## config.mk

```make
export PLATFORM = asap7
export DESIGN_NAME = ram_port_arbiter
export DESIGN_NICKNAME = d
export VERILOG_FILES = /design/src/rtl/ram_port_arbiter.sv
export SDC_FILE = /design/constraint.sdc
export NUM_CORES = 1
export LEC_CHECK = 0
export ABC_AREA = 1
export BUFFER_PORTS_ARGS = -buffer_cell BUFx2_ASAP7_75t_R
export CAP_MARGIN = 30
export CORE_ASPECT_RATIO = 1.4
export CORE_MARGIN = 1
export CORE_UTILIZATION = 55
export CORNER = WC
export DETAILED_ROUTE_END_ITERATION = 16
export PLACE_DENSITY = 0.9
export SYNTH_ARGS = -nofsm -noshare
export SYNTH_HDL_FRONTEND = slang
export SYNTH_SLANG_ARGS = --single-unit
```

## constraint.sdc

```tcl
# times in ps, capacitances in fF
create_clock -name clka -period 1920 [get_ports clka]
set_input_delay 384 -clock clka [delete_from_list [all_inputs] [get_ports clka]]
set_output_delay 384 -clock clka [all_outputs]
set_load 1 [all_outputs]
```

## src/rtl/ram_port_arbiter.sv

```systemverilog
// ram_port_arbiter: shares one simple dual-port RAM (write port A, read port B)
// between NREQ requesters. Independent round-robin arbitration for writes and
// reads, same-cycle read-after-write hazard masking, and one-hot read response
// one cycle after the read grant.
module ram_port_arbiter #(
  parameter int NREQ = 3,
  parameter int AW   = 10,
  parameter int DW   = 16
) (
  input  logic              clka,
  input  logic              rst,
  input  logic [NREQ-1:0]   req_valid,
  input  logic [NREQ-1:0]   req_we,
  input  logic [NREQ*AW-1:0] req_addr,
  input  logic [NREQ*DW-1:0] req_wdata,
  output logic [NREQ-1:0]   req_ready,
  output logic [NREQ-1:0]   rsp_valid,
  output logic [DW-1:0]     rsp_data,
  output logic              ena,
  output logic              enb,
  output logic              wea,
  output logic [AW-1:0]     addra,
  output logic [AW-1:0]     addrb,
  output logic [DW-1:0]     dia,
  input  logic [DW-1:0]     dob
);

  localparam int PW = (NREQ > 1) ? $clog2(NREQ) : 1;

  logic [PW-1:0]   r_wr_ptr;
  logic [PW-1:0]   r_rd_ptr;
  logic [NREQ-1:0] r_rsp_valid;

  logic [NREQ-1:0] w_wr_cand;
  logic [NREQ-1:0] w_rd_cand;
  logic [NREQ-1:0] w_hazard;
  logic            w_wr_found;
  logic            w_rd_found;
  logic [PW-1:0]   w_wr_idx;
  logic [PW-1:0]   w_rd_idx;
  logic [AW-1:0]   w_wr_addr;
  logic [DW-1:0]   w_wr_data;
  logic [AW-1:0]   w_rd_addr;
  logic            w_wr_gnt;
  logic            w_rd_gnt;

  // First candidate at or after ptr, wrapping past NREQ-1; returns {found, index}.
  function automatic logic [PW:0] rr_pick(input logic [NREQ-1:0] cand,
                                          input logic [PW-1:0]   ptr);
    logic          found;
    logic [PW-1:0] sel;
    int            idx;
    found = 1'b0;
    sel   = '0;
    for (int k = 0; k < NREQ; k++) begin
      idx = int'(ptr) + k;
      if (idx >= NREQ) idx = idx - NREQ;
      if (!found && cand[PW'(idx)]) begin
        found = 1'b1;
        sel   = PW'(idx);
      end
    end
    return {found, sel};
  endfunction

  assign {w_wr_found, w_wr_idx} = rr_pick(w_wr_cand, r_wr_ptr);
  assign w_wr_addr = req_addr[w_wr_idx*AW +: AW];
  assign w_wr_data = req_wdata[w_wr_idx*DW +: DW];

  // A reader targeting the address being written this cycle waits a cycle so
  // it observes the completed write instead of the stale word.
  assign {w_rd_found, w_rd_idx} = rr_pick(w_rd_cand, r_rd_ptr);
  assign w_rd_addr = req_addr[w_rd_idx*AW +: AW];

  // Reset overrides every grant combinationally.
  assign w_wr_gnt = w_wr_found & ~rst;
  assign w_rd_gnt = w_rd_found & ~rst;

  genvar gi;
  generate
    for (gi = 0; gi < NREQ; gi++) begin : g_req
      assign w_wr_cand[gi] = req_valid[gi] & req_we[gi];
      assign w_hazard[gi]  = w_wr_found && (req_addr[gi*AW +: AW] == w_wr_addr);
      assign w_rd_cand[gi] = req_valid[gi] & ~req_we[gi] & ~w_hazard[gi];
      assign req_ready[gi] = (w_wr_gnt && (w_wr_idx == PW'(gi))) ||
                             (w_rd_gnt && (w_rd_idx == PW'(gi)));
    end
  endgenerate

  assign ena   = ~rst;
  assign enb   = ~rst;
  assign wea   = w_wr_gnt;
  assign addra = w_wr_gnt ? w_wr_addr : '0;
  assign dia   = w_wr_gnt ? w_wr_data : '0;
  assign addrb = w_rd_gnt ? w_rd_addr : '0;

  // A response registered just before reset is squashed while reset is high.
  assign rsp_valid = rst ? '0 : r_rsp_valid;
  assign rsp_data  = dob;

  // Round-robin pointers advance past each winner; response tag follows the read grant.
  always_ff @(posedge clka) begin
    if (rst) begin
      r_wr_ptr    <= '0;
      r_rd_ptr    <= '0;
      r_rsp_valid <= '0;
    end else begin
      if (w_wr_found) begin
        r_wr_ptr <= (w_wr_idx == PW'(NREQ - 1)) ? '0 : w_wr_idx + 1'b1;
      end
      if (w_rd_found) begin
        r_rd_ptr    <= (w_rd_idx == PW'(NREQ - 1)) ? '0 : w_rd_idx + 1'b1;
        r_rsp_valid <= NREQ'(1) << w_rd_idx;
      end else begin
        r_rsp_valid <= '0;
      end
    end
  end

endmodule

```

# Word level (Yosys, flattened, before mapping)
# Index checks and enable logic that the tools add are counted.
# op_classes
addsub	12
multipliers	2
magnitude_cmp	12
eq_ne	7
shifts	4
mux	42
bitwise	19
n_reduce_logical	23
# ops
operator	n
$shiftx A30 B7 Y10	2
$shiftx A48 B7 Y16	1
$eq A10 B10 Y1	3
$mux W2	14
$lt A2 B4 Y1 const B	6
$mux W10	2
$mux W1	18
$mux W16	1
$logic_and A1 B1 Y1	13
$bmux W1 S2	6
$ge A3 B2 Y1 const B	4
$sub A2 B2 Y2 const B	6
$and A1 B1 Y1	11
$mul A2 B3 Y5 const B	2
$not A1 Y1	8
$add A2 B1 Y3 const B	2
$add A2 B2 Y3 const B	2
$add A2 B1 Y2 const B	2
$eq A2 B1 Y1 const B	2
$eq A2 B2 Y1 const B	2
$ge A2 B2 Y1 const B	2
$logic_not A1 Y1	4
$logic_not A2 Y1	2
$logic_or A1 B1 Y1	3
other kinds (3)	3
# word_totals
register_bits	7
input_bits	102
output_inout_bits	61
word_cells	124

# Depth between registers and ports, before layout
# Gate-level depths: netlist of the first run.
# depth
ltp_word	31
depth_mapped	25
mapped_depth_nobuf	23

# Worst setup path after synthesis of the first run
# No wires, ideal clock.
# synth_timing
path_type	input to output
from	input port req_valid[0]
to	output port addrb[1]
arrival_ps	1092.5
required_time_ps	1536.0
path_slack_ps	443.5
path_stages	23
path_buffers	2
cell_sequence	NAND2x1 -> INVx1 -> NAND2x1 -> NAND2x1 -> OAI21x1 -> AOI21x1 -> BUFx6f -> AND2x4 -> OAI21x1 -> XOR2x2 -> NAND2x1 -> NOR2x1 -> NAND3x1 -> AOI21x1 -> NOR2x1 -> NAND2x2 -> NAND2x2 -> OAI21x1 -> INVx2 -> OA21x2 -> BUFx12f -> NAND2x2 -> NAND2x2
# synth_between
elab_chain_cells	30
elab_cells_between_ends	58
classes_between	2 x mul; 3 x eq/ne; 2 x shift; 31 x mux; 9 x bitwise; 11 x reduce/logical
# synth_lines
item	line_no	rtl
from (decl)	12	input logic [NREQ-1:0] req_valid,
$and A1 B1 Y1	82	assign w_wr_cand[gi] = req_valid[gi] & req_we[gi];
$bmux W1 S2	58	if (!found && cand[PW'(idx)]) begin
$mux W1 (implied by the code) (2 in series)	58	
$mux W1	58	
$logic_not A1 Y1	58	
$logic_and A1 B1 Y1	58	
$mux W1	58	
$logic_not A1 Y1	58	
(+13 left out)	--	
$logic_and A1 B1 Y1	58	
$mux W1	58	
$logic_not A1 Y1	58	
$logic_and A1 B1 Y1	58	
$mux W2	58	
$mul A2 B3 Y5	73	assign w_rd_addr = req_addr[w_rd_idx*AW +: AW];
$shiftx A30 B7 Y10	73	
$mux W10 *	95	assign addrb = w_rd_gnt ? w_rd_addr : '0;
to (decl)	23	output logic [AW-1:0] addrb,
# Mark *: on every way between the ends. The rest lies on a longest branch, timed or not. The select of a mux whose other input is x is not followed.

# Worst setup path in the final report of the first run
# layout_timing
from	input port req_we[0]
to	output port addrb[0]
# layout_between
elab_chain_cells	30
elab_cells_between_ends	59
classes_between	2 x mul; 3 x eq/ne; 2 x shift; 31 x mux; 10 x bitwise; 11 x reduce/logical
# layout_lines
item	line_no	rtl
from (decl)	13	input logic [NREQ-1:0] req_we,
$and A1 B1 Y1	82	
$bmux W1 S2	58	
$mux W1 (implied by the code) (2 in series)	58	
$mux W1	58	
$logic_not A1 Y1	58	
$logic_and A1 B1 Y1	58	
$mux W1	58	
$logic_not A1 Y1	58	
(+13 left out)	--	
$logic_and A1 B1 Y1	58	
$mux W1	58	
$logic_not A1 Y1	58	
$logic_and A1 B1 Y1	58	
$mux W2	58	
$mul A2 B3 Y5	73	
$shiftx A30 B7 Y10	73	
$mux W10 *	95	
# Marked as above.

==> results of run 1 <==
==> per-stage QoR <==
| step | area, um^2 | util [%] | hold WS (ps) |
|---|---|---|---|
| global placement | 56.32 | 66.15 | 109.7 |
| finish | 56.70 | 66.59 | 114.2 |
| CTS | 56.70 | 66.59 | 114.5 |
| global route | 56.70 | 66.59 | 117.3 |
| floorplan | 48.61 | - | 104.9 |
| detailed placement | 56.32 | 66.15 | 112.0 |
==> layer usage <==
metal	track usage (%)	wire, um
M7	0	0
M2	22.62	379
M6	0.1961	0
M3	24.19	615
M4	3.218	137
M5	3.509	59
==> worst reg2reg max path: stages (launching register included) <==
cell      delay, ps
DFFHQNx1        125
INVx4            34
NAND2x2          33
NAND2x2          50
NOR2x2           29
NOR2x2           22
OAI21x1          20
AOI21x1          71
BUFx3            84
OAI21x1          33
OAI21x1          50
XOR2x2           59
NAND2x1          21
NOR2x1           21
NAND3x1          35
AOI21x1          29
NOR2x1           31
NAND2x2          27
NAND2x2          28
OAI21x1          26
NOR3x1          119
NAND2x1          62
NAND2x1          31
==> flip-flops by register name (all words and copies together) (netlist names) <==
signal	cells
r_wr_ptr	2
r_rd_ptr	2
r_rsp_valid	3
==> power groups by stage <==
stage / Clock (W) / Sequential (W) / Combinational (W)
6_report: 0.00000389 / 0.00000753 / 0.000114
5_1_grt: 0.00000402 / 0.00000761 / 0.000120
4_1_cts: 0.00000386 / 0.00000752 / 0.000115
3_5_place_dp: 0 / 0.00000762 / 0.000114
3_3_place_gp: 0 / 0.00000760 / 0.000112
2_1_floorplan: 0 / 0.00000749 / 0.0000989
==> path summary, 6_finish.rpt <==
path                            slack [ps]     endpoint   startpoint
worst max-delay path                   167     addrb[0]    req_we[0]
worst min-delay path                   114  r_rd_ptr[1]  r_rd_ptr[1]
worst max register to register         859  r_rd_ptr[0]  r_wr_ptr[0]
worst min register to register         114  r_rd_ptr[1]  r_rd_ptr[1]
==> cells by family (layout without fill, tap and decap cells) <==
group | after synthesis | count (layout) | share of synthesized area [%]
buffers and inverters | 111 | 195 | 14.49
XOR/XNOR | 36 | 36 | 11.91
AO/OA/AOI/OAI | 122 | 122 | 29.78
AND/OR/NAND/NOR | 180 | 180 | 39.62
flip-flops | 7 | 7 | 4.199
==> final cells by class <==
cell class	count	area (um^2)	share of cell area [%]
multi-input combinational	338	39.53	69.71
timing repair buffer	133	9.710	17.13
inverter	58	2.712	4.783
tap	80	2.333	4.114
sequential	7	2.041	3.600
clock buffer	4	0.3791	0.6686
==> Yosys cell counts, types with 3 or more instances <==
cell	instances	area, um^2
NOR2x2	9	1.312
INVx4	3	0.2624
OR3x1	16	1.400
NAND3x1	8	1.283
AO32x1	16	1.866
AO21x1	16	1.400
NOR3x1	7	1.123
AND2x2	21	1.837
AND5x1	3	0.3499
OA21x2	3	0.3062
BUFx2	47	3.426
XOR2x2	31	4.972
NAND2x2	24	3.499
AOI211x1	11	1.925
AND2x4	3	0.4374
OAI21x1	44	5.132
XNOR2x2	4	0.6415
NOR2x1	36	3.149
AO22x1	3	0.3937
AOI21x1	25	2.916
DFFHQNx1	7	2.041
INVx1	53	2.318
NAND2x1	49	4.287
==> results.yml, run 1 <==
sta:
  fmax_ghz: 0.5703
  setup_slack_ps: 166.7
  fin_crit_sh_pct: 91.32
  slew_violations: 0
  setup_viol: 0
  worst_pin_slew_ps: 247.7
  fin_tns_setup_ps: 0
  fin_crit_ps: 1753
  hold_viol_final: 0
  rsz0062_at_grt: "false"
  finClkSkew_ps: 2.068
  timing.slew.headroom_pct: 22.60
routing:
  drc: 0
  routedWlPerCell_um: 1.921
  via_count: 4182
  wl_um: 1191
  drt_iter0_drc: 67
  first_pass_iters: 4
  ant_nets: 0
  vias_per_cell: 6.745
worst_setup_path:
  cp.depth: 21
  cp_slowest_cell: "AND5x2"
  start_kind: "input port"
  path_cells: "BUFx2 -> NAND2x1 -> AND5x2 -> AOI21x1 -> BUFx3 -> AND2x4 -> OAI21x1 -> XOR2x2 -> NAND2x1 -> NOR2x2 -> NAND3x1 -> AOI21x1 -> NOR2x1 -> NAND2x1 -> OAI21x1 -> NAND2x1 -> BUFx2 -> AOI21x1 -> OAI21x1 -> NAND2x2 -> BUFx2"
  crit_type: "in2out"
  rr_worst_depth: 22
  critPathMaxFanout: 18
  critPathArrivalTime_ps: 1369
  critPathMostFrequentCell: "NAND2x1"
  endpoint_kind: "primary output"
  required_ps: 1536
  critPathBufInv: 4
  cp_slowest_stage_delay_ps: 117
  cp_top_family: "simple AND/OR/NAND/NOR gates"
power_and_ir_drop:
  p_total_w: 0.0001258
  switchingPower_w: 0.00006719
  ir_worst_vdd_v: 0.0005629
  combinationalPowerShare_pct: 90.9
  p_per_area_nw_per_um2: 2219
  p_sw_share_pct: 53.40
  p_int_w: 0.00005800
  power_frac_clock_pct: 3.1
  pwr-share-seq_pct: 6.0
  p_leak_nw: 631.9
cts:
  cts_hold_buf: 0
  cts.sinks: 7
  cts.htree.levels: 1
  cts_tree: "done"
  post-cts-setup-buffer-count: 0
  clk_pin_slew_ps: 19
  root_buffer: "BUFx4"
  ctsResizeCount: 0
  insertion_delay_ps: 66
  cts_buffer_depth: 2
  numCtsBuffers: 3
layout:
  fill_cells: 441
  area.growth.synth_to_final_pct: 16.65
  final_cell_mix: "BUFx2, INVx1, NAND2x1, OAI21x1, NOR2x1"
  fin_cells: 620
  finalNetCount: 643
  final_common_cell: "BUFx2"
  final_layout_size_suffix_gt1_share_pct: 44.26
  diodes: 0
yosys:
  ys_warn_count: 1
  synthFlopType: "DFFHQNx1"
  seq_area_frac_synth_pct: 4.199
  synth_fp_nets: 558
  ys_types: 36
  netlist_area_um2: 48.61
  synth.avg_cell_area_um2: 0.1066
  netlist_instances: 456
  synth_seq_cells: 7
  synthArstFlopShare_pct: 0
placed_design:
  dp.final_hpwl_um: 998.8
  port_buffers: 130
  post-place-ws_ps: 177.5
  dpl.cell_count: 616
  place_congestion: 0.5648
run_status:
  status: "finished, final reports clean"
grt:
  first_global_vias: 4160
  grt_pass1_wl_um: 1934
  grt.total_usage_pct: 11.14
  overflow: 0
  grt_max_degree: 19
floorplanning:
  die_w_um: 9.945
  start_util_pct: 57.09
  coreArea_um2: 85.15
  ios: 163
  dieArea_um2: 130.5
  die_y_um: 13.12
  rows: 40
job:
  max_cap_viol_count: 0
worst_hold_path:
  min_path_cells: 2
  hp-class: "reg2reg"
Note: power is estimated with default switching activity, not from simulation.
==> inputs of run 2 (changes only) <==
- CORE_ASPECT_RATIO: 1.4 -> 0.6
- GPL_TIMING_DRIVEN: unset -> 1
==> run 2 against run 1 <==
Clock power down 2%. Clock skew fell by 0.11 ps. Clock-buffer cell count did not move. Fmax down 2.1%. Non-clock buffer count is the same. Global-route usage fell by 0.16 points. Largest cell class unchanged. Largest power group unchanged. Core utilization decreased by 0.80 points. Worst setup slack lost 38 ps. Register-to-register slack worse by 41 ps. Sequential share of layout area is 0.054 points higher. Total power grew 0.37%.
==> results.yml, run 2 (synthesis results as in run 1) <==
worst_setup_path:
  rr_endpoint: "r_rd_ptr[0]"
  r2r-start: "r_wr_ptr[0]"
  critPathMostFrequentCell: "NAND2x1"
  cp_slowest_cell: "AOI21x1"
  rr_worst_depth: 22
  cp_top_family: "simple AND/OR/NAND/NOR gates"
  reg2reg_setup_slack_ps: 819
  required_ps: 1536
  endpoint_kind: "primary output"
  cp_slowest_stage_delay_ps: 98
  start_kind: "input port"
  critPathBufInv: 6
  critPathMaxFanout: 15
  critPathArrivalTime_ps: 1408
  crit_type: "in2out"
power_and_ir_drop:
  switchingPower_w: 0.00006766
  p_per_area_nw_per_um2: 2260
  p_int_w: 0.00005800
  power_frac_clock_pct: 3.0
  combinationalPowerShare_pct: 90.9
  p_sw_share_pct: 53.57
  pwr-share-seq_pct: 6.0
  p_leak_nw: 631.4
  ir_worst_vdd_v: 0.0007470
routing:
  ant_nets: 0
  via_count: 4262
  wl_m4_um: 182
  wl_um: 1207
  drc: 0
  drt_iter0_drc: 100
  routedWlPerCell_um: 2.039
  wl_m2_um: 440
  vias_per_cell: 7.199
  routed-wl-m3_um: 507
  first_pass_iters: 3
sta:
  fmax_ghz: 0.5582
  slew_violations: 0
  hold_viol_final: 0
  fin_tns_setup_ps: 0
  timing.slew.headroom_pct: 23.10
  worst_pin_slew_ps: 246.1
  setup_viol: 0
  rsz0062_at_grt: "false"
  fin_crit_ps: 1792
  fin_hold_ws_ps: 118.3
  finClkSkew_ps: 1.954
  fin_crit_sh_pct: 93.31
cts:
  insertion_delay_ps: 65
  cts_hold_buf: 0
  root_buffer: "BUFx4"
  post-cts-setup-buffer-count: 0
  clk_pin_slew_ps: 19
  cts.sinks: 7
  numCtsBuffers: 3
  cts_buffer_depth: 2
  cts.htree.levels: 1
  cts_tree: "done"
  ctsResizeCount: 0
layout:
  final_layout_size_suffix_gt1_share_pct: 44.26
  diodes: 0
  final_common_cell: "BUFx2"
  finalNetCount: 643
  multi_input_area_um2: 39.53
  finalCoreUtilization_pct: 65.80
  largest_reg_flops: 3
  area.growth.synth_to_final_pct: 14.94
  fill_cells: 437
  largest-register: "r_rsp_valid"
  final_cell_mix: "BUFx2, INVx1, NAND2x1, OAI21x1, NOR2x1"
  largest_registers: "r_rsp_valid (3), r_rd_ptr (2), r_wr_ptr (2)"
  regArea_um2: 2.041
floorplanning:
  rows: 26
  ios: 163
  start_util_pct: 57.25
  die_y_um: 9.282
  dieArea_um2: 131.2
  die_w_um: 14.14
  coreArea_um2: 84.91
worst_hold_path:
  min_path_cells: 2
  hold_path_end: "r_rd_ptr[1]"
  min_from: "r_rd_ptr[1]"
  hp-class: "reg2reg"
grt:
  first_global_vias: 4004
  grt_max_degree: 19
  grt_pass1_wl_um: 1877
  grt.total_usage_pct: 10.98
  overflow: 0
placed_design:
  dp.final_hpwl_um: 1022
  place_congestion: 0.5786
  port_buffers: 130
job:
  max_cap_viol_count: 0
run_status:
  status: "finished, final reports clean"
[run 2: worst max path at each step]
stage | cells after the start | from | end
after detailed placement | 25 | req_we[2] | addrb[6]
after global routing | 25 | req_we[2] | addrb[4]
after CTS | 25 | req_we[2] | addrb[4]
final | 25 | req_we[2] | addrb[4]
after floorplan | 23 | req_valid[0] | addrb[1]
after global placement | 25 | req_we[2] | addrb[3]
[run 2: per-stage QoR]
| step | power (W) | cell area [um^2] | instances | worst slack [ps] |
|---|---|---|---|---|
| CTS | 0.0001262 | 55.87 | 592 | 145.3 |
| floorplan | 0.0001064 | 48.61 | 456 | 443.5 |
| detailed placement | 0.0001221 | 55.49 | 588 | 144.7 |
| global route | 0.0001313 | 55.87 | 592 | 90.20 |
| global placement | 0.0001205 | 55.49 | 588 | 172.8 |
| finish | 0.0001263 | 55.87 | 592 | 128.5 |
[run 2: cell type report]
cell class	instances	share of cell area [%]
multi-input combinational	338	70.75
timing repair buffer	133	17.35
inverter	58	4.854
sequential	7	3.653
tap	52	2.714
clock buffer	4	0.6785
[run 2: worst register-to-register path, stage delays in order (launching register included)]
cell      delay (ps)
DFFHQNx1         126
INVx4             34
NAND2x2           32
NAND2x2           49
NOR2x2            29
NOR2x2            25
NAND3x1           18
AOI21x1           98
BUFx2             97
NAND2x2           28
INVx1             28
OAI21x1           27
XOR2x2            59
NOR3x1            30
NAND3x1           46
AOI21x1           31
NOR2x1            32
NAND2x2           27
NAND2x2           29
OAI21x1           27
NOR3x1           120
NAND2x1           63
NAND2x1           29
[run 2: power groups by stage]
stage	combinational, W	clock [W]	sequential [W]
3_5_place_dp	0.000114	0	0.00000769
6_report	0.000115	0.00000383	0.00000761
3_3_place_gp	0.000113	0	0.00000767
5_1_grt	0.000120	0.00000392	0.00000772
2_1_floorplan	0.0000989	0	0.00000749
4_1_cts	0.000115	0.00000386	0.00000761
[run 2: per-layer routing]
| layer | share of wire [%] | global-route usage (%) | vias up |
|---|---|---|---|
| M5 | 6.1 | 3.562 | 6 |
| M2 | 36 | 26.71 | 2147 |
| M6 | 0 | 0.1508 | 0 |
| M1 | - | - | 1641 |
| M7 | 0 | 0 | - |
| M4 | 15 | 4.057 | 111 |
| M3 | 42 | 19.29 | 357 |
